## src/rtl/sequential_capture_if.sv

```systemverilog
// Bundle of the serial-in / parallel-out handshake signals of sequential_capture.
// The slave side is the receiver; the master side is the source plus consumer.
interface sequential_capture_if #(
    parameter int unsigned WIDTH = 8
);
    localparam int unsigned CW = (WIDTH > 1) ? $clog2(WIDTH) : 1;

    logic             start;
    logic             in;
    logic             abort;
    logic             clr_ovr;
    logic             ready_in;
    logic [WIDTH-1:0] data_out;
    logic             valid_out;
    logic             busy;
    logic [CW-1:0]    bit_cnt;
    logic             overrun;

    modport master (
        output start, in, abort, clr_ovr, ready_in,
        input  data_out, valid_out, busy, bit_cnt, overrun
    );

    modport slave (
        input  start, in, abort, clr_ovr, ready_in,
        output data_out, valid_out, busy, bit_cnt, overrun
    );
endinterface

```

## src/rtl/sequential_capture.sv

```systemverilog
// Serial-to-parallel receiver: collects WIDTH bits on start-qualified edges and
// offers each completed word on a registered valid/ready output with sticky overrun.
module sequential_capture #(
    parameter int unsigned WIDTH     = 8,
    parameter bit          MSB_FIRST = 1'b1
) (
    input  logic                 clk,
    input  logic                 master_rst_n,
    sequential_capture_if.slave  bus
);
    localparam int unsigned CW = (WIDTH > 1) ? $clog2(WIDTH) : 1;

    typedef enum logic {
        EMPTY = 1'b0,
        FULL  = 1'b1
    } ostate_t;

    ostate_t          state_q, state_d;
    logic [WIDTH-1:0] shift_q, shift_d;
    logic [WIDTH-1:0] data_q, data_d;
    logic [CW-1:0]    cnt_q, cnt_d;
    logic             busy_q, busy_d;
    logic             ovr_q, ovr_d;
    logic [WIDTH-1:0] word;
    logic             word_done;
    logic             transfer;
    logic [CW-1:0]    pos;

    // State register
    always_ff @(posedge clk) begin
        if (!master_rst_n) begin
            state_q <= EMPTY;
            shift_q <= '0;
            data_q  <= '0;
            cnt_q   <= '0;
            busy_q  <= 1'b0;
            ovr_q   <= 1'b0;
        end else begin
            state_q <= state_d;
            shift_q <= shift_d;
            data_q  <= data_d;
            cnt_q   <= cnt_d;
            busy_q  <= busy_d;
            ovr_q   <= ovr_d;
        end
    end

    assign transfer = (state_q == FULL) && bus.ready_in;

    // Output-register occupancy
    always_comb begin
        state_d = state_q;
        if (word_done) begin
            state_d = FULL;
        end else if (transfer) begin
            state_d = EMPTY;
        end
    end

    // Bit assembly, word delivery and overrun tracking
    always_comb begin
        shift_d   = shift_q;
        cnt_d     = cnt_q;
        data_d    = data_q;
        ovr_d     = ovr_q;
        word      = '0;
        word_done = 1'b0;
        pos       = MSB_FIRST ? (CW'(WIDTH - 1) - cnt_q) : cnt_q;

        if (bus.abort) begin
            shift_d = '0;
            cnt_d   = '0;
        end else if (bus.start) begin
            shift_d[pos] = bus.in;
            if (cnt_q == CW'(WIDTH - 1)) begin
                word      = shift_d;
                word_done = 1'b1;
                shift_d   = '0;
                cnt_d     = '0;
            end else begin
                cnt_d = cnt_q + CW'(1);
            end
        end

        if (bus.clr_ovr) begin
            ovr_d = 1'b0;
        end
        // A finished word is only kept if the output slot is free or being drained now
        if (word_done) begin
            if ((state_q == EMPTY) || transfer) begin
                data_d = word;
            end else begin
                ovr_d = 1'b1;
            end
        end

        busy_d = (cnt_d != '0);
    end

    assign bus.data_out  = data_q;
    assign bus.valid_out = (state_q == FULL);
    assign bus.busy      = busy_q;
    assign bus.bit_cnt   = cnt_q;
    assign bus.overrun   = ovr_q;
endmodule
```

## src/flat_wrapper.sv

```systemverilog
// flat-port wrapper written by rule: the top's interface ports become plain ports
module sequential_capture_flat 
#(
    parameter int unsigned WIDTH     = 8,
    parameter bit          MSB_FIRST = 1'b1
)
  (clk, master_rst_n, bus_start, bus_in, bus_abort, bus_clr_ovr, bus_ready_in, bus_data_out, bus_valid_out, bus_busy, bus_bit_cnt, bus_overrun);
  sequential_capture_if #(.WIDTH(WIDTH)) bus_i ();
  input  logic clk;
  input  logic master_rst_n;
  input wire logic [$bits(bus_i.start)-1:0] bus_start;
  input wire logic [$bits(bus_i.in)-1:0] bus_in;
  input wire logic [$bits(bus_i.abort)-1:0] bus_abort;
  input wire logic [$bits(bus_i.clr_ovr)-1:0] bus_clr_ovr;
  input wire logic [$bits(bus_i.ready_in)-1:0] bus_ready_in;
  output wire logic [$bits(bus_i.data_out)-1:0] bus_data_out;
  output wire logic [$bits(bus_i.valid_out)-1:0] bus_valid_out;
  output wire logic [$bits(bus_i.busy)-1:0] bus_busy;
  output wire logic [$bits(bus_i.bit_cnt)-1:0] bus_bit_cnt;
  output wire logic [$bits(bus_i.overrun)-1:0] bus_overrun;
  assign bus_i.start = bus_start;
  assign bus_i.in = bus_in;
  assign bus_i.abort = bus_abort;
  assign bus_i.clr_ovr = bus_clr_ovr;
  assign bus_i.ready_in = bus_ready_in;
  assign bus_data_out = bus_i.data_out;
  assign bus_valid_out = bus_i.valid_out;
  assign bus_busy = bus_i.busy;
  assign bus_bit_cnt = bus_i.bit_cnt;
  assign bus_overrun = bus_i.overrun;
  sequential_capture #(.WIDTH(WIDTH), .MSB_FIRST(MSB_FIRST)) u_core (.clk(clk), .master_rst_n(master_rst_n), .bus(bus_i));
endmodule
```

## config.mk

```make
export PLATFORM = asap7
export DESIGN_NAME = sequential_capture_flat
export DESIGN_NICKNAME = d
export VERILOG_FILES = /design/src/rtl/sequential_capture_if.sv /design/src/rtl/sequential_capture.sv /design/src/flat_wrapper.sv
export SDC_FILE = /design/constraint.sdc
export NUM_CORES = 1
export LEC_CHECK = 0
export BUFFER_PORTS_ARGS = -buffer_cell BUFx2_ASAP7_75t_R
export CAP_MARGIN = 20
export CORE_MARGIN = 1.5
export CORE_UTILIZATION = 55
export CORNER = WC
export CTS_CLUSTER_SIZE = 12
export DETAILED_ROUTE_END_ITERATION = 10
export PLACE_DENSITY = 0.87
export SYNTH_ARGS = -nofsm -noshare
export SYNTH_HDL_FRONTEND = slang
export SYNTH_SLANG_ARGS = --single-unit
export TNS_END_PERCENT = 30
```

## constraint.sdc

```tcl
# times in ps, capacitances in fF
create_clock -name clk -period 560 [get_ports clk]
set_clock_uncertainty 20 [all_clocks]
set_input_delay 28 -clock clk [delete_from_list [all_inputs] [get_ports clk]]
set_output_delay 28 -clock clk [all_outputs]
set_load 1 [all_outputs]
```

# Word-level counts from Yosys, hierarchy flattened
# Index checks and enable logic that the tools add are counted.
# totals
output_inout_bits,14
elab_cells,38
ram_bits,0
mem_count,0
reg_bits,22
latchBits,0
input_bits,7
romBits,0
# classes
shifts,0
reduce_logical,7
bitwise,2
mux,18
div,0
n_addsub,2
eq_ne,1
n_lt_le_gt_ge,2
n_mul,0
# op_table
cell,n
2-to-1 mux 8 bit,4
2-to-1 mux 1 bit,9
2-to-1 mux 3 bit,3
bitwise mux 8 bit,1
less-than comparator 3 x 4 -> 1 bit (second input constant),1
adder 3 x 1 -> 3 bit (second input constant),1
demux 1 bit (select 3 bit),1
== test 3 bit (second input constant),1
>= comparator 3 x 1 -> 1 bit (second input constant),1
nonzero test 3 bit,1
subtractor 3 bit (first input constant),1
logical AND 1 bit,2
inverter 1 bit,2
AND reduction 2 bit,1
nonzero test 2 bit,1
OR reduction 2 bit,1
logical OR 1 bit,1

# Depth between registers and ports, before layout
# Gate-level depths: netlist (run 1).
# depth
depth_word,9
depth_mapped,8
mapped_depth_nobuf,4

# Worst setup path after synthesis (run 1)
# Ideal clock, no wire load.
# synth_path
kind,register to register
start,"register u_core.cnt_q[1], in the netlist u_core.bus.bit_cnt[1]"
end,"register u_core.data_q[2], in the netlist u_core.bus.data_out[2]"
n_path_buf,4
period_less_slack_ps,428.5
setup_ps,26.8
stages_incl_launch_ff,9
required_ps,513.2
arrival_time_ps,381.7
path_slack_ps,131.5
cell_sequence,DFFHQNx1 > BUFx6f > OR3x2 > OR4x1 > BUFx6f > BUFx12f > NAND2x1 > OA211x2 > BUFx6f
# synth_via
elab_chain_cells,9
word_cells_on_any_way,15
cone_classes,add/sub: 1; order compare: 2; eq/ne: 1; mux: 9; reduce/logical: 2
# synth_lines
item,line,source
"start, declared",sequential_capture.sv:21,"logic [CW-1:0] cnt_q, cnt_d;"
"start signal, assigned",sequential_capture.sv:42,cnt_q <= cnt_d;
subtractor 3 bit,sequential_capture.sv:68,pos = MSB_FIRST ? (CW'(WIDTH - 1) - cnt_q) : cnt_q;
less-than comparator 3 x 4 -> 1 bit (implied by the code) or >= comparator 3 x 1 -> 1 bit (tied branches),sequential_capture.sv:74,shift_d[pos] = bus.in;
logical AND 1 bit (implied by the code),sequential_capture.sv:74,
2-to-1 mux 1 bit (implied by the code),sequential_capture.sv:74,
demux 1 bit (select 3 bit),sequential_capture.sv:74,
bitwise mux 8 bit,sequential_capture.sv:74,
2-to-1 mux 8 bit,sequential_capture.sv:75,if (cnt_q == CW'(WIDTH - 1)) begin
2-to-1 mux 8 bit,sequential_capture.sv:73,end else if (bus.start) begin
2-to-1 mux 8 bit,sequential_capture.sv:70,if (bus.abort) begin
"end signal, assigned",sequential_capture.sv:41,data_q <= data_d;
"end, declared",sequential_capture.sv:20,"logic [WIDTH-1:0] data_q, data_d;"
# Parallel ways exist; a longest one is shown, timed or not.
# A chain may end at the register's enable or synchronous reset.

# Worst setup path in the final report (run 1)
# layout_path
start,"register u_core.cnt_q[1], in the netlist u_core.bus.bit_cnt[1]"
end,"register u_core.data_q[3], in the netlist u_core.bus.data_out[3]"
# The elaborated chain is that of the path after synthesis.

==> flow_summary_export.csv, run 1 <==
group,metric,value,unit
run_status,status,"finished, final reports clean",
timing,tns,0,ps
synthesis,synth_area,16.1,sq um
routing,m2_length,92,microns
routing,drt-vias-per-instance,6.05,
routing,drtPass1Iterations,3,
critical_path,crit_chain,"OR3x2 -> OR4x1 -> NAND2x1 -> OA211x2",
cts,h-tree-depth,1,
cts,cts_setup_buffers,0,
power,peakVddDrop,1.95,mV
place,port_buffers,20,
routing,vias,1108,
global_routing,grt_max_degree,16,
timing,period_share,0.822,
critical_path,cp-start-kind,"flop",
routing,wl_per_cell,1.43,microns
place,dp_hpwl,200,microns
critical_path,reg2reg_from,"u_core.bus.bit_cnt[1]",
synthesis,yosysTopAreaCellShare,0.381,
die,ios,21,
timing,max_freq,2170,MHz
power,p_seq_frac,0.579,
critical_path,regToRegSetupSlack,100,ps
synthesis,netlist.top_cell.by_area,"DFFHQNx1",
critical_path,path_max_fanout,15,
synthesis,ys_ff_latch,21,
power,p_int,0.0474,mW
global_routing,grt-ovfl-total,0,
power,leakage,232,nW
cells_and_area,layout-drive-gt1-share,0.366,
die,rows,19,
synthesis,synth_xor_xnor_area_share,0,
global_routing,grt_usage,0.0487,
routing,dr_wl_m3,122,microns
synthesis,synth_area_per_cell,0.122,sq um
critical_path,timing.critical_path.buf_inv,0,
power,power,0.0607,mW
routing,drt_iter0_drc,66,
place,dp_slack,106,ps
synthesis,synth_fa_ha_area_frac,0,
critical_path,crit_required,589,ps
timing,rsz0062_at_grt,"false",
die,die_x,8.41,microns
cts,cts_sinks,21,
synthesis,synth_fp_nets,139,
synthesis,yosys.area_share.simple,0.228,
worst_hold_path,hold_path_end,"u_core.bus.data_out[4]",
place,place_congestion,0.503,
routing,wl_m4,30,microns
critical_path,r2r_end,"u_core.bus.data_out[3]",
synthesis,synth_most_common_cell,"INVx1",
synthesis,synth_compound_area_frac,0.177,
cts,cts_max_path_buffers,2,
cells_and_area,final_core_utilization,0.633,
routing,route.detailed.drc,0,
cts,path_clk_slew,55,ps
critical_path,crit_family,"simple AND/OR/NAND/NOR gates",
worst_hold_path,hp-class,"input pin to flop",
critical_path,critPathArrivalTime,489,ps
timing,setup_ws,99.9,ps
synthesis,synthTopCellsByCount,"23 x INVx1, 21 x DFFHQNx1, 10 x BUFx2, 10 x BUFx6f, 10 x NAND2x1",
timing,final-hold-violation-count,0,
power,clockPowerShare,0.341,
power,netSwitchingFraction,0.217,
critical_path,rr_worst_depth,4,
synthesis,ys.flop_type,"DFFHQNx1",
cts,cts_root_buffer,"BUFx2",
cts,ctsResizeCount,0,
cells_and_area,areaGrowthSynthToFinish,7.89,%
power,p_comb_frac,0.080,
timing,worstMarginPinSlew,184,ps
synthesis,ys_seq_area_frac,0.381,
cts,cts_hold_buf,8,
critical_path,critPathLaunch,"u_core.bus.bit_cnt[1]",
global_routing,grt_pass1_vias,1070,
timing,slew_viol_final,0,
cts,insertion_delay,70,ps
routing,routed_wl,262,microns
critical_path,slowest_stage,"DFFHQNx1",
run,maxCapViolCount,0,
synthesis,yosys_warnings,1,
die,die_height,8.41,microns
synthesis,synthArstFlopShare,0,
critical_path,endpoint_kind,"flop",
timing,finalSetupViolations,0,
worst_hold_path,hp-start,"master_rst_n",
timing,fin_crit,460,ps
critical_path,crit_type,"flop to flop",
die,die-area,70.7,sq um
synthesis,synth_comb_area_leader,"simple AND/OR/NAND/NOR gates",
worst_hold_path,hold_depth,3,
cells_and_area,fin_nets,153,
synthesis,synth.distinct_cells,19,
cts,cts_tree,"built",
die,start_util,0.586,
die,core,27.4,sq um
cells_and_area,n_antenna_cell,0,
synthesis,synth_cells,132,
power,cellPowerDensity,3500,nW/um^2
global_routing,grt_first_pass_wirelength,453,microns
synthesis,yosys-top-cells-area,"DFFHQNx1 38%, BUFx6f 9.1%, INVx1 6.3%, OA211x2 5.8%, NAND2x1 5.4%",
critical_path,critPathMaxStageDelay,127,ps
timing,slew-limit-headroom,0.425,
power,power_switching,0.0132,mW
cts,cts_buffers,3,
routing,postRouteAntennaNets,0,
cells_and_area,fillers,161,
==> cell families after synthesis <==
kind of cell	count (synthesis)
AOI/OAI and AO/OA	27
buffers and inverters	44
DFF	21
and+or+nand+nor	40
==> placed cells by master (no fill, tap or decap), types with 5 or more instances in the layout <==
master,instances
DFFHQNx1,21
AND4x1,6
AO21x1,8
AO32x1,6
OR3x1,5
BUFx2,33
INVx1,23
NOR2x1,5
OA21x2,5
NAND2x1,10
OA211x2,8
AND3x1,5
==> how the worst max path moves through the flow <==
| stage | slack (ps) | cells past startpoint | endpoint |
|---|---|---|---|
| after global placement | 119 | 4 | u_core.bus.data_out[2] |
| after global routing | 86 | 4 | u_core.bus.data_out[3] |
| after detailed placement | 106 | 4 | u_core.bus.data_out[2] |
| after floorplan | 131 | 8 | u_core.bus.data_out[2] |
| after CTS | 100 | 4 | u_core.bus.data_out[2] |
| final | 100 | 4 | u_core.bus.data_out[3] |
==> per-stage QoR <==
stage	hold WS, ps	instances	instance area [sq um]
after global routing	3.59	183	17.4
after detailed placement	58.4	171	16.3
after global placement	57.7	171	16.3
after CTS	2.29	183	17.4
final	4.88	183	17.4
after floorplan	33.4	132	16.1
==> worst min-delay path, cell delays in order <==
cell    delay, ps
BUFx2          23
BUFx2          42
AND3x1         30
==> power by group through the flow <==
stage	Combinational, mW	Clock [mW]	Sequential (mW)
global route	0.00512	0.0219	0.0352
CTS	0.00482	0.0211	0.0352
detailed placement	0.00427	0	0.0367
finish	0.00484	0.0207	0.0352
global placement	0.00418	0	0.0367
floorplan	0.00344	0	0.0366
==> final cells by class <==
cell class,instances,area (sq um),area share
Sequential cell,21,6.12,0.353
Tap cell,38,1.11,0.0639
Multi-Input combinational cell,67,6.50,0.375
Inverter,23,1.01,0.0580
Clock buffer,4,0.423,0.0244
Timing Repair Buffer,30,2.19,0.126
==> routing by layer <==
layer / part of all wire / vias up / GRT usage
M6: 0 / 0 / 0
M7: 0 / - / 0
M2: 0.35 / 567 / 0.107
M5: 0.061 / 0 / 0.0234
M4: 0.11 / 15 / 0.0171
M1: - / 454 / -
M3: 0.47 / 72 / 0.0917
==> state kept, by name, indices dropped and copies added, names as in the netlist <==
name / flops
u_core.bus.data_out: 8
u_core.bus.valid_out: 1
u_core.shift_q: 7
u_core.bus.bit_cnt: 3
u_core.bus.overrun: 1
u_core.bus.busy: 1
Note: power is estimated with default switching activity, not from simulation.
==> run 2, diff against run 1 <==
CORE_UTILIZATION = 50   (was 55)
PLACE_DENSITY = 0.84   (was 0.87)
clock period = 385 ps   (was 560 ps; I/O delays follow)
==> flow_summary_export.csv, run 2 (synthesis gave the netlist of run 1 again) <==
group,metric,value,unit
run_status,status,"finished, final reports clean",
timing,period_share,0.968,
critical_path,crit_family,"buffers and inverters",
routing,route.detailed.drc,0,
routing,routed_wl,290,microns
timing,finalSetupViolations,0,
critical_path,crit_type,"flop to flop",
cells_and_area,layout-drive-gt1-share,0.395,
cells_and_area,areaGrowthSynthToFinish,11.7,%
critical_path,path_depth,5,
die,start_util,0.530,
cells_and_area,fillers,157,
place,place_inst,176,
power,cellPowerDensity,4950,nW/um^2
critical_path,rr_worst_depth,5,
cts,insertion_delay,71,ps
die,core,30.3,sq um
cells_and_area,layout_common_cells,"39 x BUFx2, 23 x INVx1, 21 x DFFHQNx1",
global_routing,grt-ovfl-total,0,
routing,drt-vias-per-instance,5.99,
critical_path,endpoint_kind,"flop",
critical_path,crit_required,414,ps
routing,postRouteAntennaNets,0,
global_routing,grt_usage,0.0469,
routing,wl_per_cell,1.51,microns
critical_path,timing.critical_path.buf_inv,2,
cells_and_area,final_common_cell,"BUFx2",
critical_path,cp-start-kind,"flop",
global_routing,grt_max_degree,16,
timing,final-hold-violation-count,0,
critical_path,slowest_stage,"DFFHQNx1",
run,maxCapViolCount,0,
critical_path,critPathMaxStageDelay,95,ps
place,port_buffers,20,
timing,slew-limit-headroom,0.734,
cells_and_area,fin_nets,160,
worst_hold_path,hp-class,"input pin to flop",
die,die_x,8.67,microns
timing,rsz0062_at_grt,"false",
timing,worstMarginPinSlew,85.0,ps
cells_and_area,largest_reg_flops,8,
cells_and_area,multi_input_area,6.50,sq um
timing,fin_crit,373,ps
worst_hold_path,hold_depth,3,
cts,cts_sinks,21,
power,peakVddDrop,3.61,mV
cts,cts_max_path_buffers,2,
routing,drtPass1Iterations,4,
die,rows,20,
routing,drt_iter0_drc,32,
cells_and_area,seq_area,6.12,sq um
cts,cts_root_buffer,"BUFx2",
global_routing,grt_pass1_vias,1127,
cells_and_area,n_antenna_cell,0,
critical_path,critPathArrivalTime,401,ps
timing,max_freq,2680,MHz
routing,vias,1151,
critical_path,path_max_fanout,9,
die,die-area,75.2,sq um
die,die_height,8.67,microns
cts,cts_setup_buffers,0,
global_routing,grt_first_pass_wirelength,478,microns
cts,cts_buffers,3,
cts,h-tree-depth,1,
timing,holdWs,8.36,ps
cts,cts_tree,"built",
cells_and_area,final_cells,192,
place,place_congestion,0.487,
place,dp_hpwl,211,microns
timing,slew_viol_final,0,
die,ios,21,
critical_path,crit_chain,"BUFx2 -> INVx1 -> AND4x1 -> AO21x1 -> OA211x2",
power,leakage,242,nW
cts,path_clk_slew,59,ps
[run 2: cell types whose count changed in the layout (fill, tap and decap cells not counted)]
cell	change
BUFx2	+6
BUFx4f	+1
[run 2: repair_timing]
item / in CTS / in global routing
endpoints found under the hold margin: 12 / 0
endpoints found under the setup margin: 0 / 1
hold buffers: 12 / 0
gates resized for setup: 0 / 1
[run 2: power breakdown]
part	switching, mW	total, mW	leakage [nW]	internal, mW
Combinational	0.00391	0.00771	182	0.00361
Sequential	0.000152	0.0511	53.1	0.0509
Clock	0.0153	0.0302	7.07	0.0148
Total	0.0194	0.0889	242	0.0693
[run 2: layer usage]
metal	track usage	wire length, microns
M4	0.0202	24
M7	0	0
M6	0	0
M2	0.0967	111
M3	0.0940	140
M5	0.0173	14
[run 2: worst reg2reg max path, stage by stage, from the launching register on]
cell	delay [ps]
DFFHQNx1	95
BUFx2	55
INVx1	50
AND4x1	56
AO21x1	33
OA211x2	42
[run 2: cell type report]
class | count | share of cell area
clock buffer | 4 | 0.0235
inverter | 23 | 0.0560
multi-input combinational | 67 | 0.362
sequential | 21 | 0.341
tap | 40 | 0.0649
timing repair buffer | 37 | 0.153
[run 2: final timing paths]
path	slack, ps	from	endpoint
setup / recovery	12	u_core.bus.bit_cnt[0]	u_core.bus.data_out[6]
hold / removal	8	bus_start	u_core.bus.busy
setup reg to reg	12	u_core.bus.bit_cnt[0]	u_core.bus.data_out[6]
hold reg to reg	74	u_core.shift_q[3]	u_core.shift_q[3]
[run 2: stage by stage]
step           setup WS, ps  TNS [ps]  power (mW)  instance area (sq um)  utilization
6_report               12.4         0      0.0889                   18.0        0.592
5_1_grt                3.32         0      0.0906                   18.0        0.592
4_1_cts                10.3         0      0.0893                   17.9        0.591
3_5_place_dp           23.9         0      0.0596                   16.6        0.549
3_3_place_gp           30.8         0      0.0595                   16.6        0.549
2_1_floorplan         -42.4      -211      0.0582                   16.1            -
